<file path="config.mk">
export PLATFORM = asap7
export DESIGN_NAME = timepulse_sequencer
export DESIGN_NICKNAME = d
export VERILOG_FILES = /design/src/rtl/tp_pkg.sv /design/src/rtl/tp_ring_counter.sv /design/src/rtl/timepulse_sequencer.sv
export SDC_FILE = /design/constraint.sdc
export NUM_CORES = 1
export LEC_CHECK = 0
export ABC_AREA = 1
export BUFFER_PORTS_ARGS = -buffer_cell BUFx2_ASAP7_75t_R
export CAP_MARGIN = 25
export CORE_UTILIZATION = 50
export CORNER = TC
export DETAILED_ROUTE_END_ITERATION = 10
export GPL_TIMING_DRIVEN = 1
export PLACE_DENSITY = 0.88
export SYNTH_ARGS = -nofsm -noshare
export SYNTH_HDL_FRONTEND = slang
export SYNTH_SLANG_ARGS = --single-unit
</file>
<file path="constraint.sdc">
# times in ps, capacitances in fF
create_clock -name clk -period 278 [get_ports clk]
set_clock_uncertainty 10 [all_clocks]
set_input_delay 83.4 -clock clk [delete_from_list [all_inputs] [get_ports clk]]
set_output_delay 83.4 -clock clk [all_outputs]
set_load 5 [all_outputs]
</file>
<file path="src/rtl/tp_pkg.sv">
// Shared types and helpers for the timing-pulse sequencer.
package tp_pkg;

    typedef enum logic {
        IDLE = 1'b0,
        RUN  = 1'b1
    } state_t;

    localparam int TP_MAX = 32;

    function automatic logic [TP_MAX-1:0] onehot(input int unsigned idx);
        return TP_MAX'(1) << idx;
    endfunction

endpackage

</file>
<file path="src/rtl/tp_ring_counter.sv">
// Pulse index register with a registered one-hot decode; clr/rst blank the pulse, load0 restarts at TP1.
module tp_ring_counter
    import tp_pkg::*;
#(
    parameter int NUM_PULSES = 12,
    parameter int IDX_W      = $clog2(NUM_PULSES)
) (
    input  logic                  clk,
    input  logic                  rst,
    input  logic                  load0,
    input  logic                  inc,
    input  logic                  clr,
    output logic [IDX_W-1:0]      index,
    output logic [NUM_PULSES-1:0] onehot
);

    // The local port shadows the package helper, so the helper is called by its scoped name.
    always_ff @(posedge clk) begin
        if (rst || clr) begin
            index  <= '0;
            onehot <= '0;
        end else if (load0) begin
            index  <= '0;
            onehot <= NUM_PULSES'(tp_pkg::onehot(32'd0));
        end else if (inc) begin
            index  <= index + IDX_W'(1);
            onehot <= NUM_PULSES'(tp_pkg::onehot(32'(index) + 32'd1));
        end
    end

endmodule

</file>
<file path="src/rtl/timepulse_sequencer.sv">
// One-hot timing-pulse train generator (one MCT = NUM_PULSES pulses) with run/stall/step control.
// Optional MCT counter enabled by defining MCT_COUNTER_EN.
module timepulse_sequencer
    import tp_pkg::*;
#(
    parameter int  NUM_PULSES = 12,
    parameter int  CNT_W      = 16,
    localparam int IDX_W      = $clog2(NUM_PULSES)
) (
    input  logic                  clk,
    input  logic                  rst,
    input  logic                  run,
    input  logic                  stall,
    input  logic                  step_mode,
    input  logic                  step,
    output logic [NUM_PULSES-1:0] tp,
    output logic [IDX_W-1:0]      tp_index,
    output logic                  busy,
    output logic                  mct_done,
    output logic [CNT_W-1:0]      mct_count
);

    state_t state_q, state_d;
    logic   load0, inc, clr, done_d;
    logic   done_q, busy_q;
    logic   advance, last;

    logic [IDX_W-1:0]      idx;
    logic [NUM_PULSES-1:0] oh;

    tp_ring_counter #(
        .NUM_PULSES (NUM_PULSES),
        .IDX_W      (IDX_W)
    ) u_ring (
        .clk    (clk),
        .rst    (rst),
        .load0  (load0),
        .inc    (inc),
        .clr    (clr),
        .index  (idx),
        .onehot (oh)
    );

    // A step coincident with stall is dropped, not remembered.
    assign advance = !stall && (!step_mode || step);
    assign last    = (idx == IDX_W'(NUM_PULSES - 1));

    always_comb begin
        state_d = state_q;
        load0   = 1'b0;
        inc     = 1'b0;
        clr     = 1'b0;
        done_d  = 1'b0;
        case (state_q)
            IDLE: begin
                if (run && advance) begin
                    state_d = RUN;
                    load0   = 1'b1;
                end
            end
            RUN: begin
                if (advance) begin
                    if (!last) begin
                        inc = 1'b1;
                    end else begin
                        done_d = 1'b1;
                        if (run) begin
                            load0 = 1'b1;
                        end else begin
                            clr     = 1'b1;
                            state_d = IDLE;
                        end
                    end
                end
            end
            default: begin
                clr     = 1'b1;
                state_d = IDLE;
            end
        endcase
    end

    always_ff @(posedge clk) begin
        if (rst) begin
            state_q <= IDLE;
            done_q  <= 1'b0;
            busy_q  <= 1'b0;
        end else begin
            state_q <= state_d;
            done_q  <= done_d;
            busy_q  <= (state_d == RUN);
        end
    end

    assign tp       = oh;
    assign tp_index = idx;
    assign busy     = busy_q;
    assign mct_done = done_q;

`ifdef MCT_COUNTER_EN
    logic [CNT_W-1:0] cnt_q;

    always_ff @(posedge clk) begin
        if (rst) begin
            cnt_q <= '0;
        end else if (done_d) begin
            cnt_q <= cnt_q + CNT_W'(1);
        end
    end

    assign mct_count = cnt_q;
`else
    assign mct_count = '0;
`endif

endmodule

</file>
<file path="asap7_excerpts/config.mk">
# Excerpt of asap7/config.mk
# The design's config.mk overrides what is set with ?=.
export DONT_USE_CELLS          = *x1p*_ASAP7* *xp*_ASAP7*
export DONT_USE_CELLS          += SDF* ICG*
export IO_PLACER_H             ?= M4
export IO_PLACER_V             ?= M5
export PLACE_DENSITY ?= 0.60
export MIN_ROUTING_LAYER       ?= M2
export MIN_CLK_ROUTING_LAYER   ?= M4
export MAX_ROUTING_LAYER       ?= M7
</file>
<file path="asap7_excerpts/tech.lef">
# Excerpt of asap7/lef/asap7_tech_1x_201209.lef
LAYER M1
  TYPE ROUTING ;
  DIRECTION VERTICAL ;
  PITCH 0.036 ;
  WIDTH 0.018 ;
END M1
LAYER M2
  TYPE ROUTING ;
  DIRECTION HORIZONTAL ;
  WIDTH 0.018 ;
  PITCH 0.045 0.036 ;
END M2
LAYER M3
  TYPE ROUTING ;
  DIRECTION VERTICAL ;
  PITCH 0.036 ;
  WIDTH 0.018 ;
END M3
LAYER M4
  TYPE ROUTING ;
  DIRECTION HORIZONTAL ;
  PITCH 0.048 ;
  WIDTH 0.024 ;
END M4
LAYER M5
  TYPE ROUTING ;
  DIRECTION VERTICAL ;
  PITCH 0.048 ;
  WIDTH 0.024 ;
END M5
LAYER M6
  TYPE ROUTING ;
  DIRECTION HORIZONTAL ;
  PITCH 0.064 ;
  WIDTH 0.032 ;
END M6
LAYER M7
  TYPE ROUTING ;
  DIRECTION VERTICAL ;
  PITCH 0.064 ;
  WIDTH 0.032 ;
  TYPE ROUTING ;
  DIRECTION VERTICAL ;
END M7
# Excerpt of asap7/lef/asap7sc7p5t_28_R_1x_220121a.lef
SITE asap7sc7p5t
  CLASS CORE ;
  SIZE 0.054 BY 0.270 ;
END asap7sc7p5t
</file>
<file path="asap7_excerpts/setRC.tcl">
# Excerpt of asap7/setRC.tcl
# Resistance in kohm and capacitance in fF, per um of wire. Final timing uses extracted values instead.
set_layer_rc -layer M2 -resistance 4.62311E-02 -capacitance 1.84542E-01
set_layer_rc -layer M3 -resistance 3.63251E-02 -capacitance 1.53955E-01
set_layer_rc -layer M4 -resistance 2.03083E-02 -capacitance 1.89434E-01
set_layer_rc -layer M5 -resistance 1.93005E-02 -capacitance 1.71593E-01
set_layer_rc -layer M6 -resistance 1.18619E-02 -capacitance 1.76146E-01
set_layer_rc -layer M7 -resistance 1.25311E-02 -capacitance 1.47030E-01
set_wire_rc -signal -resistance 3.23151E-02 -capacitance 1.73323E-01
set_wire_rc -clock -resistance 5.13971E-02 -capacitance 1.44549E-01
</file>
<file path="asap7_excerpts/cells.lib">
/* Parts of the Liberty data used for synthesis and timing (excerpt, values as in the source).
   Cells: for some kinds of gate, the type with the most instances after synthesis of the first run.
   It also covers part of the worst setup path after layout of the first run. Delay tables are given
   for some arcs of that path, cut to the rows and columns near its slews and loads. Further tables
   are examples, with their first few index points only. Units and nominal conditions, the same in
   each file, are given once. Other cells, attributes and tables are omitted. */
/* asap7/lib/NLDM/asap7sc7p5t_AO_RVT_TT_nldm_211120.lib.gz */
library (asap7sc7p5t_AO_RVT_TT_nldm_211120) {
  delay_model : table_lookup;
  capacitive_load_unit (1,ff);
  leakage_power_unit : "1pW";
  time_unit : "1ps";
  voltage_unit : "1V";
  input_threshold_pct_fall : 50;
  input_threshold_pct_rise : 50;
  nom_temperature : 25;
  nom_voltage : 0.7;
  output_threshold_pct_fall : 50;
  output_threshold_pct_rise : 50;
  slew_lower_threshold_pct_fall : 10;
  slew_lower_threshold_pct_rise : 10;
  slew_upper_threshold_pct_fall : 90;
  slew_upper_threshold_pct_rise : 90;
  operating_conditions (PVT_0P7V_25C) {
    process : 1;
    temperature : 25;
    voltage : 0.7;
  }
  cell (AOI21x1_ASAP7_75t_R) {
    area : 0.11664;
    leakage_power () {
      value : 126.959;
    }
    pin (Y) {
      direction : output;
      function : "(!A1 * !B) + (!A2 * !B)";
      max_capacitance : 23.04;
    }
    pin (A1) {
      direction : input;
      capacitance : 1.11252;
    }
    pin (A2) {
      direction : input;
      capacitance : 0.963289;
    }
    pin (B) {
      direction : input;
      capacitance : 1.13437;
    }
  }
}
/* asap7/lib/NLDM/asap7sc7p5t_INVBUF_RVT_TT_nldm_220122.lib.gz */
library (asap7sc7p5t_INVBUF_RVT_TT_nldm_211120) {
  lu_table_template (delay_template_7x7_x1) {
    variable_1 : input_net_transition;
    variable_2 : total_output_net_capacitance;
  }
  cell (BUFx2_ASAP7_75t_R) {
    area : 0.0729;
    pin (Y) {
      direction : output;
      function : "A";
      max_capacitance : 92.16;
      timing () {
        related_pin : "A";
        timing_sense : positive_unate;
        timing_type : combinational;
        cell_rise (delay_template_7x7_x1) {
          index_1 ("20, 40");
          index_2 ("2.88, 5.76, 11.52");
          values ( \
            "25.515, 31.5351, 43.0399", \
            "31.04, 37.1229, 48.6769" \
          );
        }
      }
    }
    pin (A) {
      direction : input;
      capacitance : 0.534279;
    }
  }
  cell (INVx1_ASAP7_75t_R) {
    area : 0.04374;
    leakage_power () {
      value : 51.1588;
    }
    pin (Y) {
      direction : output;
      function : "!A";
      max_capacitance : 46.08;
    }
    pin (A) {
      direction : input;
      capacitance : 0.619928;
    }
  }
  cell (INVx3_ASAP7_75t_R) {
    area : 0.0729;
    pin (Y) {
      direction : output;
      function : "!A";
      max_capacitance : 92.16;
      timing () {
        related_pin : "A";
        timing_sense : negative_unate;
        timing_type : combinational;
        cell_rise (delay_template_7x7_x1) {
          index_1 ("20, 40, 80");
          index_2 ("5.76, 11.52");
          values ( \
            "17.0909, 24.6852", \
            "23.2044, 32.3012", \
            "31.5099, 44.1466" \
          );
        }
      }
    }
    pin (A) {
      direction : input;
      capacitance : 1.76686;
    }
  }
}
/* asap7/lib/NLDM/asap7sc7p5t_SEQ_RVT_TT_nldm_220123.lib */
library (asap7sc7p5t_SEQ_RVT_TT_nldm_220123) {
  lu_table_template (delay_template_7x7) {
    variable_1 : input_net_transition;
    variable_2 : total_output_net_capacitance;
  }
  power_lut_template (passive_power_template_7x1) {
    variable_1 : input_transition_time;
  }
  cell (DFFHQNx1_ASAP7_75t_R) {
    area : 0.2916;
    leakage_power () {
      value : 229.737;
    }
    pin (QN) {
      direction : output;
      function : "IQN";
      max_capacitance : 46.08;
      timing () {
        related_pin : "CLK";
        timing_sense : non_unate;
        timing_type : rising_edge;
        cell_fall (delay_template_7x7) {
          index_1 ("20, 40, 80");
          index_2 ("1.44, 2.88, 5.76");
          values ( \
            "55.6394, 63.9543, 76.3841", \
            "61.2689, 69.5821, 82.014", \
            "69.0054, 77.3232, 89.7627" \
          );
        }
      }
    }
    pin (CLK) {
      direction : input;
      capacitance : 0.474736;
      internal_power () {
        when : "(!D * !QN)";
        fall_power (passive_power_template_7x1) {
          index_1 ("5, 10");
          values ( \
            "0.573837, 0.570405" \
          );
        }
      }
    }
    pin (D) {
      direction : input;
      capacitance : 0.558822;
    }
    ff (IQN,IQNN) {
      clocked_on : "CLK";
      next_state : "!D";
    }
  }
}
/* asap7/lib/NLDM/asap7sc7p5t_SIMPLE_RVT_TT_nldm_211120.lib.gz */
library (asap7sc7p5t_SIMPLE_RVT_TT_nldm_211120) {
  power_lut_template (power_template_7x7_x1) {
    variable_1 : input_transition_time;
    variable_2 : total_output_net_capacitance;
  }
  cell (NOR2x1_ASAP7_75t_R) {
    area : 0.08748;
    leakage_power () {
      value : 82.0628;
    }
    pin (Y) {
      direction : output;
      function : "(!A * !B)";
      max_capacitance : 46.08;
      internal_power () {
        related_pin : "B";
        rise_power (power_template_7x7_x1) {
          index_1 ("5, 10");
          index_2 ("0.72, 1.44");
          values ( \
            "0.228081, 0.232551", \
            "0.22085, 0.227728" \
          );
        }
      }
    }
    pin (A) {
      direction : input;
      capacitance : 1.00136;
    }
    pin (B) {
      direction : input;
      capacitance : 1.01718;
    }
  }
}
</file>
Use of the excerpt's cells after synthesis of the first run

Cells by type:

| cell type        | count | area (um^2) |
|---|---|---|
| NOR2x1           | 32    | 2.799 |
| INVx1            | 19    | 0.831 |
| DFFHQNx1         | 18    | 5.249 |
| AOI21x1          | 16    | 1.866 |
| BUFx2            | 16    | 1.166 |
| other types (20) | 49    | 6.109 |
| total            | 150   | 18.021 |

Cell delays on the worst setup path of the routed design of the first run

With extracted wires. A load is pins plus wire; the timer also models wire resistance, so a delay can differ from the table's value at that load.

Kind: register -> output
Launch clock arrival: 44.9 ps

Arc by arc:

| cell type | pins    | edges      | input wire delay (ps) | input slew (ps) | fanout | output load (fF) | cell delay (ps) | arrival at the output (ps) |
|---|---|---|---|---|---|---|---|---|
| DFFHQNx1  | CLK->QN | rise->fall | 0.0                   | 31.6            | 3      | 3.50             | 69.8            | 114.7 |
| INVx3     | A->Y    | fall->rise | 0.2                   | 39.8            | 8      | 9.37             | 27.9            | 142.8 |
| BUFx2     | A->Y    | rise->rise | 0.9                   | 38.5            | 1      | 5.22             | 35.3            | 179.0 |

Data arrival time: 179.5 ps
Data required time: 184.6 ps
Slack: 5.1 ps

==> results of run 1 <==
[worst register-to-register path, stage by stage (launching register included)]
cell      delay [ps]
DFFHQNx1          76
NAND2x2           36
NOR3x1            23
AOI21x1           25
NAND2x2           22
BUFx3             31
NOR2x1            12
[metal layers]
metal	part of all wire [%]	vias up	track usage [%]
M5	4.0	0	1.78
M4	8.4	19	2.26
M6	0	0	0
M2	37	593	11.5
M3	51	53	11.7
M7	0	-	0
M1	-	485	-
[through the flow]
stage | hold slack [ps] | area [µm²] | setup TNS, ps | instances | setup slack [ps]
CTS | 47.8 | 21.0 | 0 | 224 | 0.277
floorplan | 58.7 | 18.7 | 0 | 165 | 13.0
global route | 46.6 | 21.3 | -0.652 | 227 | -0.652
finish | 47.7 | 21.3 | 0 | 227 | 5.13
detailed placement | 61.0 | 20.6 | 0 | 219 | 3.45
global placement | 60.3 | 20.6 | 0 | 219 | 6.49
[report_power, final]
group | internal [mW] | switching [mW]
clock | 0.0113 | 0.0234
combinational | 0.00954 | 0.0233
sequential | 0.0773 | 0.000853
[layout make-up]
type                       instances  area (µm²)  area share [%]
inverter                          23        1.11            5.20
multi-input combinational         85        9.52            44.7
clock buffer                       3       0.219            1.03
timing repair buffer              40        3.28            15.4
sequential                        18        5.25            24.6
tap                               42        1.22            5.75
tie                               16       0.700            3.29
[Yosys cell counts]
library cell   n
TIELOx1        1
OR2x2          1
INVx1         19
NOR2x1        32
NAND2x1        4
BUFx12f        1
NOR3x1         3
XOR2x2         3
NAND3x1        4
NOR2x2        11
AND3x1         1
OAI21x1        2
DFFHQNx1      18
INVx4          1
BUFx6f         2
AND2x2         4
AND2x4         1
INVx2          3
BUFx4          1
BUFx3          2
AOI21x1       16
NAND2x2        2
AND4x1         1
BUFx2         16
BUFx4f         1
[state kept, by name (all words and copies together) (netlist names)]
name,count
busy,1
mct_done,1
u_ring.index,4
u_ring.onehot,12
[worst paths after layout]
path | endpoint | cells after the start
max | busy | 2
min | mct_done | 3
max reg2reg | u_ring.onehot[2] | 6
min reg2reg | u_ring.onehot[0] | 2
[cell families after synthesis]
family | count (synthesis) | synth area share, %
other cells | 1 | 0.243
buf+inv | 46 | 17.8
flops | 18 | 29.1
xor+xnor | 3 | 2.67
simple gates | 64 | 38.5
compound gates | 18 | 11.7
[timing repair]
action / in CTS / in global routing
setup endpoints to repair: 3 / 2
setup buffers: 2 / 3
resized for setup: 1 / 0
==> flow_summary.ini, run 1 <==
[clock_network]
cts.clk_slew.worst_paths_ps = 32
cts_buffers = 3
clock-sinks = 18
htreeDepth = 1
insertion_delay_ps = 45
hold_buffers = 0
clockRootBuffer = BUFx2
cts_tree = built
clockBufferDepth = 2

[sta]
worst_slew_pin_slew_ps = 57.8
fin_crit_ps = 273
drv_slew = 0
slew_headroom_pct = 81.9
post-route-period-util_pct = 98.2
setup-violations-final = 0
max_freq_mhz = 3660
hold_viol_final = 0

[drt]
drt_pre_antenna_iters = 2
totalWireLength_um = 275
postRouteAntennaNets = 0
vias_per_cell = 5.07
post-route-drc-count = 0
wire_per_inst_um = 1.21
m2_length_um = 101
num_vias = 1150
dr.first_iter.drc_count = 18
dr_wl_m4_um = 23
route.m3.wl_um = 139

[yosys]
ys_ff_latch = 18
synth_area_per_cell_um2 = 0.120
ys_seq_area_share_pct = 29.1
synth_area_leaders = DFFHQNx1 29%, NOR2x1 16%, AOI21x1 10%
synth_top_area_share_pct = 29.1
synth_top_cell_by_area = DFFHQNx1
yosysUniqueCellTypes = 25
yosysWarnings = 1
syn-instance-count = 150
syn_area_um2 = 18.0

[layout]
drive_gt1_share_pct = 37.3
area_growth_pct = 18.2
num_antenna_cells = 0
finish.utilization_pct = 63.2
final_common_cell = NOR2x1
layout_common_cells = 32 x NOR2x1, 26 x BUFx2, 19 x INVx1, 18 x DFFHQNx1
nets = 193
fillerInstances = 194

[grt]
grt_pass1_wl_um = 472
grt-ovfl-total = 0
gr-usage-all-layers_pct = 5.61
grt_pass1_vias = 1136
grt_max_degree = 18

[floorplan]
pin_count = 40
rows = 21
die-height_um = 8.00
dieArea_um2 = 64.0
start_util_pct = 53.5
die_w_um = 8.00
coreArea_um2 = 33.7

[power]
leakage_nw = 19.4
peakVddDrop_mv = 1.71
pwr_density_cell_nw_per_um2 = 6840
finalPower_uw = 146

[setup_path]
arrival_ps = 179
crit_path_top_delay_cell = DFFHQNx1
r2r-start = u_ring.index[2]
crit_family = flip-flops
critical_path.max_fanout = 8
rrSetupSlack_ps = 32
cp-startpoint = busy
crit_buf_inv = 2
criticalPathCategory = flip-flop to output pin
start_kind = flip-flop
crit_path_end_kind = output pin
cp.required_ps = 185
crit_chain = INVx3 > BUFx2
critPathMaxStageDelay_ps = 70

[hold_path]
min_path_type = input pin to flip-flop
min-delay-start = rst

[place]
gp_congestion = 0.493
io_buffers = 23
detailed_place_hpwl_um = 237

[outcome]
status = completed

[job]
drv_cap = 0
No activity file was read; power rests on OpenSTA's default activity.
==> inputs of run 2 (changes only) <==
CELL_PAD_IN_SITES_DETAIL_PLACEMENT = 0   (was not set)
CELL_PAD_IN_SITES_GLOBAL_PLACEMENT = 2   (was not set)
CORE_UTILIZATION = 29   (was 50)
CTS_CLUSTER_SIZE = 30   (was not set)
PLACE_DENSITY = 0.87   (was 0.88)
clock period = 240 ps   (was 278 ps; I/O delays follow)
==> run 2 against run 1 <==
  * The run now ends with negative setup slack unresolved
  * Hold slack lost 16 ps
  * Clock power grew 46%
  * Die area grew 52%
  * Cell count grew 15%
  * Utilization shrank 22 points
  * Clock-buffer cell count grew 1
  * Register-to-register slack lost 29 ps
  * Setup slack lost 9.8 ps
  * Global-route usage shrank 1.5 points
  * Non-clock buffer count grew 19
  * Sequential share of layout area shrank 3.0 points
  * Via count grew 3.4%
  * Critical path type unchanged
  * Largest power group unchanged
==> flow_summary.ini, run 2 (synthesis results as in run 1) <==
[outcome]
status = finished with violations
violations = negative setup slack

[sta]
fin_crit_ps = 245
fin_hold_ws_ps = 32.1
hold_viol_final = 0
rsz0062_at_grt = yes
worst_slew_pin_slew_ps = 46.0
setup_ws_ps = -4.66
slew_headroom_pct = 85.6
max_freq_mhz = 4090
setup-violations-final = 3
drv_slew = 0
fin_setup_tns_ps = -9.00
post-route-period-util_pct = 102

[place]
io_buffers = 23
gp_congestion = 0.486
detailed_place_hpwl_um = 247
dp.cells = 239
place_area_um2 = 21.7
pre_cts_slack_ps = -11.2

[drt]
vias_per_cell = 4.56
num_vias = 1189
wire_per_inst_um = 1.18
totalWireLength_um = 308
drt_pre_antenna_iters = 2
post-route-drc-count = 0
postRouteAntennaNets = 0
dr.first_iter.drc_count = 12

[layout]
postLayoutCellArea_um2 = 24.4
drive_gt1_share_pct = 45.9
final_common_cell = NOR2x1
reg.largest.list = u_ring.onehot x12, u_ring.index x4
multiInputGateArea_um2 = 9.58
area_growth_pct = 35.2
final_cells = 261
nets = 212
num_antenna_cells = 0
top_register = u_ring.onehot
layout_common_cells = 31 x NOR2x1, 30 x BUFx3, 21 x BUFx2, 17 x DFFHQNx1
regArea_um2 = 5.26
fillerInstances = 331
largest_reg_flops = 12
finish.utilization_pct = 41.2

[setup_path]
r2r-start = u_ring.index[2]
crit_path_end_kind = output pin
rrSetupSlack_ps = 3
r2r_end = u_ring.onehot[3]
criticalPathCategory = flip-flop to output pin
arrival_ps = 163
start_kind = flip-flop
cp.required_ps = 158
critical_path.max_fanout = 2
crit_path_end = tp_index[3]
rr_worst_depth = 7
cp-startpoint = u_ring.index[3]

[grt]
grt_pass1_vias = 1205
grt_pass1_wl_um = 508
grt-ovfl-total = 0
gr-usage-all-layers_pct = 4.09
grt_max_degree = 13

[clock_network]
cts_tree = built
insertion_delay_ps = 47
clockBufferDepth = 2
cts.clk_slew.worst_paths_ps = 35
htreeDepth = 1
clockRootBuffer = BUFx2
hold_buffers = 0
cts_buffers = 3
clock-sinks = 18

[power]
seqPwrFrac_pct = 49.5
power_frac_comb_pct = 22.7
leakage_nw = 25.9
clkPwrFrac_pct = 27.8
finalPower_uw = 182
pwr_density_cell_nw_per_um2 = 7480
power.internal_uw = 123
switchingPower_uw = 58.7
peakVddDrop_mv = 2.11
p_sw_share_pct = 32.2

[floorplan]
dieArea_um2 = 97.7
coreArea_um2 = 59.2
die-height_um = 9.88
rows = 28
die_w_um = 9.88
start_util_pct = 30.4
pin_count = 40

[job]
drv_cap = 0

[hold_path]
min_path_type = input pin to flip-flop
[run 2: cell count changes in the layout (fill, tap and decap cells not counted), moves of 3 or more]
cell    delta
BUFx2      -5
BUFx6f     +8
INVx1      -3
INVx3      +3
BUFx3     +15
[run 2: power by group through the flow]
stage                     sequential [mW]  clock (mW)  combinational, mW
after floorplan                    0.0944           0             0.0355
after global placement             0.0946           0             0.0385
after detailed placement           0.0946           0             0.0385
after CTS                          0.0903      0.0512             0.0412
after global routing               0.0903      0.0536             0.0431
final                              0.0903      0.0506             0.0413
[run 2: repair_timing]
item	CTS	global route
pin swaps	1	6
resized for setup	21	6
hold endpoints to repair	0	0
setup endpoints to repair	5	18
setup buffers	11	7
[run 2: worst min-delay path by stage]
stage                     start                to  cells past startpoint
5_1_grt                     rst          mct_done                      3
3_3_place_gp   u_ring.onehot[0]  u_ring.onehot[0]                      2
2_1_floorplan  u_ring.onehot[0]  u_ring.onehot[0]                      2
3_5_place_dp   u_ring.onehot[0]  u_ring.onehot[0]                      2
4_1_cts                     rst          mct_done                      3
6_report                    rst          mct_done                      3
[run 2: area by class of cell]
class	instances	share of cell area (%)
multi-input combinational	85	39.3
timing repair buffer	59	23.2
sequential	18	21.6
tap	56	6.70
inverter	23	4.91
tie	16	2.87
clock buffer	4	1.38
[run 2: routing by layer]
metal | routed length, µm | vias up | GRT usage (%)
M7 | 0 | - | 0
M6 | 0 | 0 | 0
M5 | 15 | 0 | 1.59
M4 | 24 | 27 | 2.36
M3 | 151 | 51 | 8.41
M2 | 117 | 587 | 7.58
M1 | - | 524 | -
[run 2: critical path: stages (launching register included)]
cell and delay, ps:
DFFHQNx1 67, INVx3 12, BUFx6f 19, BUFx12f 17
==> inputs of run 3 (changes only) <==
PLACE_DENSITY = 0.84   (was 0.87)
SLEW_MARGIN = 20   (was not set)
==> run 3 against run 2 <==
  * Fmax rose by 1.9%
  * Design area is 2.5% lower
  * Clock power decreased by 22%
  * Critical path depth unchanged
  * Sequential cell count stayed put
  * Die area is the same
  * Via count decreased by 4.7%
  * Non-clock buffer count fell by 6
  * Largest cell class unchanged
  * The flow still finishes with violations (negative setup slack)
==> flow_summary.ini, run 3 (synthesis results as in run 1) <==
[power]
p_sw_share_pct = 32.1
pwr_density_cell_nw_per_um2 = 7230
finalPower_uw = 172
power_frac_comb_pct = 24.5
clkPwrFrac_pct = 22.9
seqPwrFrac_pct = 52.5
power.internal_uw = 117
leakage_nw = 24.4
switchingPower_uw = 55.2
peakVddDrop_mv = 2.12

[layout]
final_cells = 254
area_growth_pct = 31.9
layout_common_cells = 30 x NOR2x1, 24 x BUFx3, 21 x BUFx2, 17 x DFFHQNx1
nets = 206
drive_gt1_share_pct = 44.4
final_common_cell = NOR2x1
top_register = u_ring.onehot
finish.utilization_pct = 40.1
largest_reg_flops = 12
num_antenna_cells = 0
reg.largest.list = u_ring.onehot x12, u_ring.index x4

[setup_path]
cp.depth = 3
crit_path_end = tp_index[3]
crit_chain = INVx3 > BUFx6f > BUFx6f
r2r_end = u_ring.index[3]
criticalPathCategory = flip-flop to output pin
start_kind = flip-flop
crit_family = flip-flops
crit_path_top_delay_cell = DFFHQNx1
cp.required_ps = 158
r2r-start = u_ring.index[2]
cpMostUsedCell = BUFx6f
crit_buf_inv = 3
cp-startpoint = u_ring.index[3]
critPathMaxStageDelay_ps = 65
crit_path_end_kind = output pin
rr_worst_depth = 7
critical_path.max_fanout = 2
rrSetupSlack_ps = 5
arrival_ps = 158

[drt]
postRouteAntennaNets = 0
dr.first_iter.drc_count = 7
drt_pre_antenna_iters = 2
post-route-drc-count = 0
wire_per_inst_um = 1.13
vias_per_cell = 4.46
totalWireLength_um = 288
num_vias = 1133

[sta]
hold_viol_final = 0
rsz0062_at_grt = yes
setup_ws_ps = -0.217
slew_headroom_pct = 85.9
setup-violations-final = 1
fin_crit_ps = 240
worst_slew_pin_slew_ps = 45.1
drv_slew = 0
post-route-period-util_pct = 100
max_freq_mhz = 4160

[grt]
gr-usage-all-layers_pct = 3.97
grt-ovfl-total = 0
grt_max_degree = 13
grt_pass1_wl_um = 494
grt_pass1_vias = 1188

[clock_network]
cts_tree = built
insertion_delay_ps = 45
cts.clk_slew.worst_paths_ps = 30
clockBufferDepth = 2
cts_buffers = 3
htreeDepth = 1
clock-sinks = 18
clockRootBuffer = BUFx2
hold_buffers = 0

[outcome]
status = finished with violations
violations = negative setup slack

[floorplan]
die_w_um = 9.88
dieArea_um2 = 97.7
die-height_um = 9.88
coreArea_um2 = 59.2
pin_count = 40
start_util_pct = 30.4
rows = 28

[hold_path]
min_path_type = input pin to flip-flop
min-delay-start = rst

[place]
io_buffers = 23
gp_congestion = 0.486
dp.cells = 236
pre_cts_slack_ps = -14.1
detailed_place_hpwl_um = 242

[job]
drv_cap = 0
==> run 3: worst min-delay path by stage <==
stage	end	depth (start not counted)
2_1_floorplan	u_ring.onehot[0]	2
3_3_place_gp	u_ring.onehot[0]	2
3_5_place_dp	u_ring.onehot[0]	2
4_1_cts	mct_done	3
5_1_grt	mct_done	3
6_report	mct_done	3
==> run 3: timing repair <==
item | in CTS | in global routing
setup buffers | 10 | 5
setup endpoints to repair | 5 | 20
endpoints found under the hold margin | 0 | 0
pin swaps | 4 | 3
gates resized for setup | 19 | 4
==> run 3: area by class of cell <==
class,count,area [µm²]
clock buffer,3,0.219
fill,352,35.4
tie,16,0.700
tap,56,1.63
multi-input combinational,85,9.64
timing repair buffer,53,5.13
inverter,23,1.18
sequential,18,5.26
==> run 3: worst register-to-register path, stage delays in order, from the launching register on <==
cell      delay [ps]
DFFHQNx2          76
BUFx6f            27
NAND2x2           15
NOR3x1            16
AOI21x1           24
NAND2x2           18
BUFx6f            28
NOR2x2            12
==> run 3: metrics by stage <==
step	cell area [µm²]	hold WS [ps]	setup TNS, ps
global route	23.8	32.9	-80.9
CTS	23.1	34.3	-2.55
detailed placement	21.4	60.8	-157
floorplan	18.7	58.7	-94.7
finish	23.8	35.5	-0.217
global placement	21.4	62.9	-131
==> run 3: routing by layer <==
metal  global-route usage (%)  routed length, µm
M2                       7.61                108
M3                       7.81                138
M4                       2.15                 25
M5                       1.85                 15
M6                          0                  0
M7                          0                  0
==> run 3: power by group through the flow <==
stage | registers, mW | logic (mW) | clock network, mW
floorplan | 0.0944 | 0.0355 | 0
CTS | 0.0903 | 0.0393 | 0.0411
detailed placement | 0.0946 | 0.0372 | 0
finish | 0.0903 | 0.0422 | 0.0394
global route | 0.0904 | 0.0439 | 0.0434
global placement | 0.0946 | 0.0371 | 0
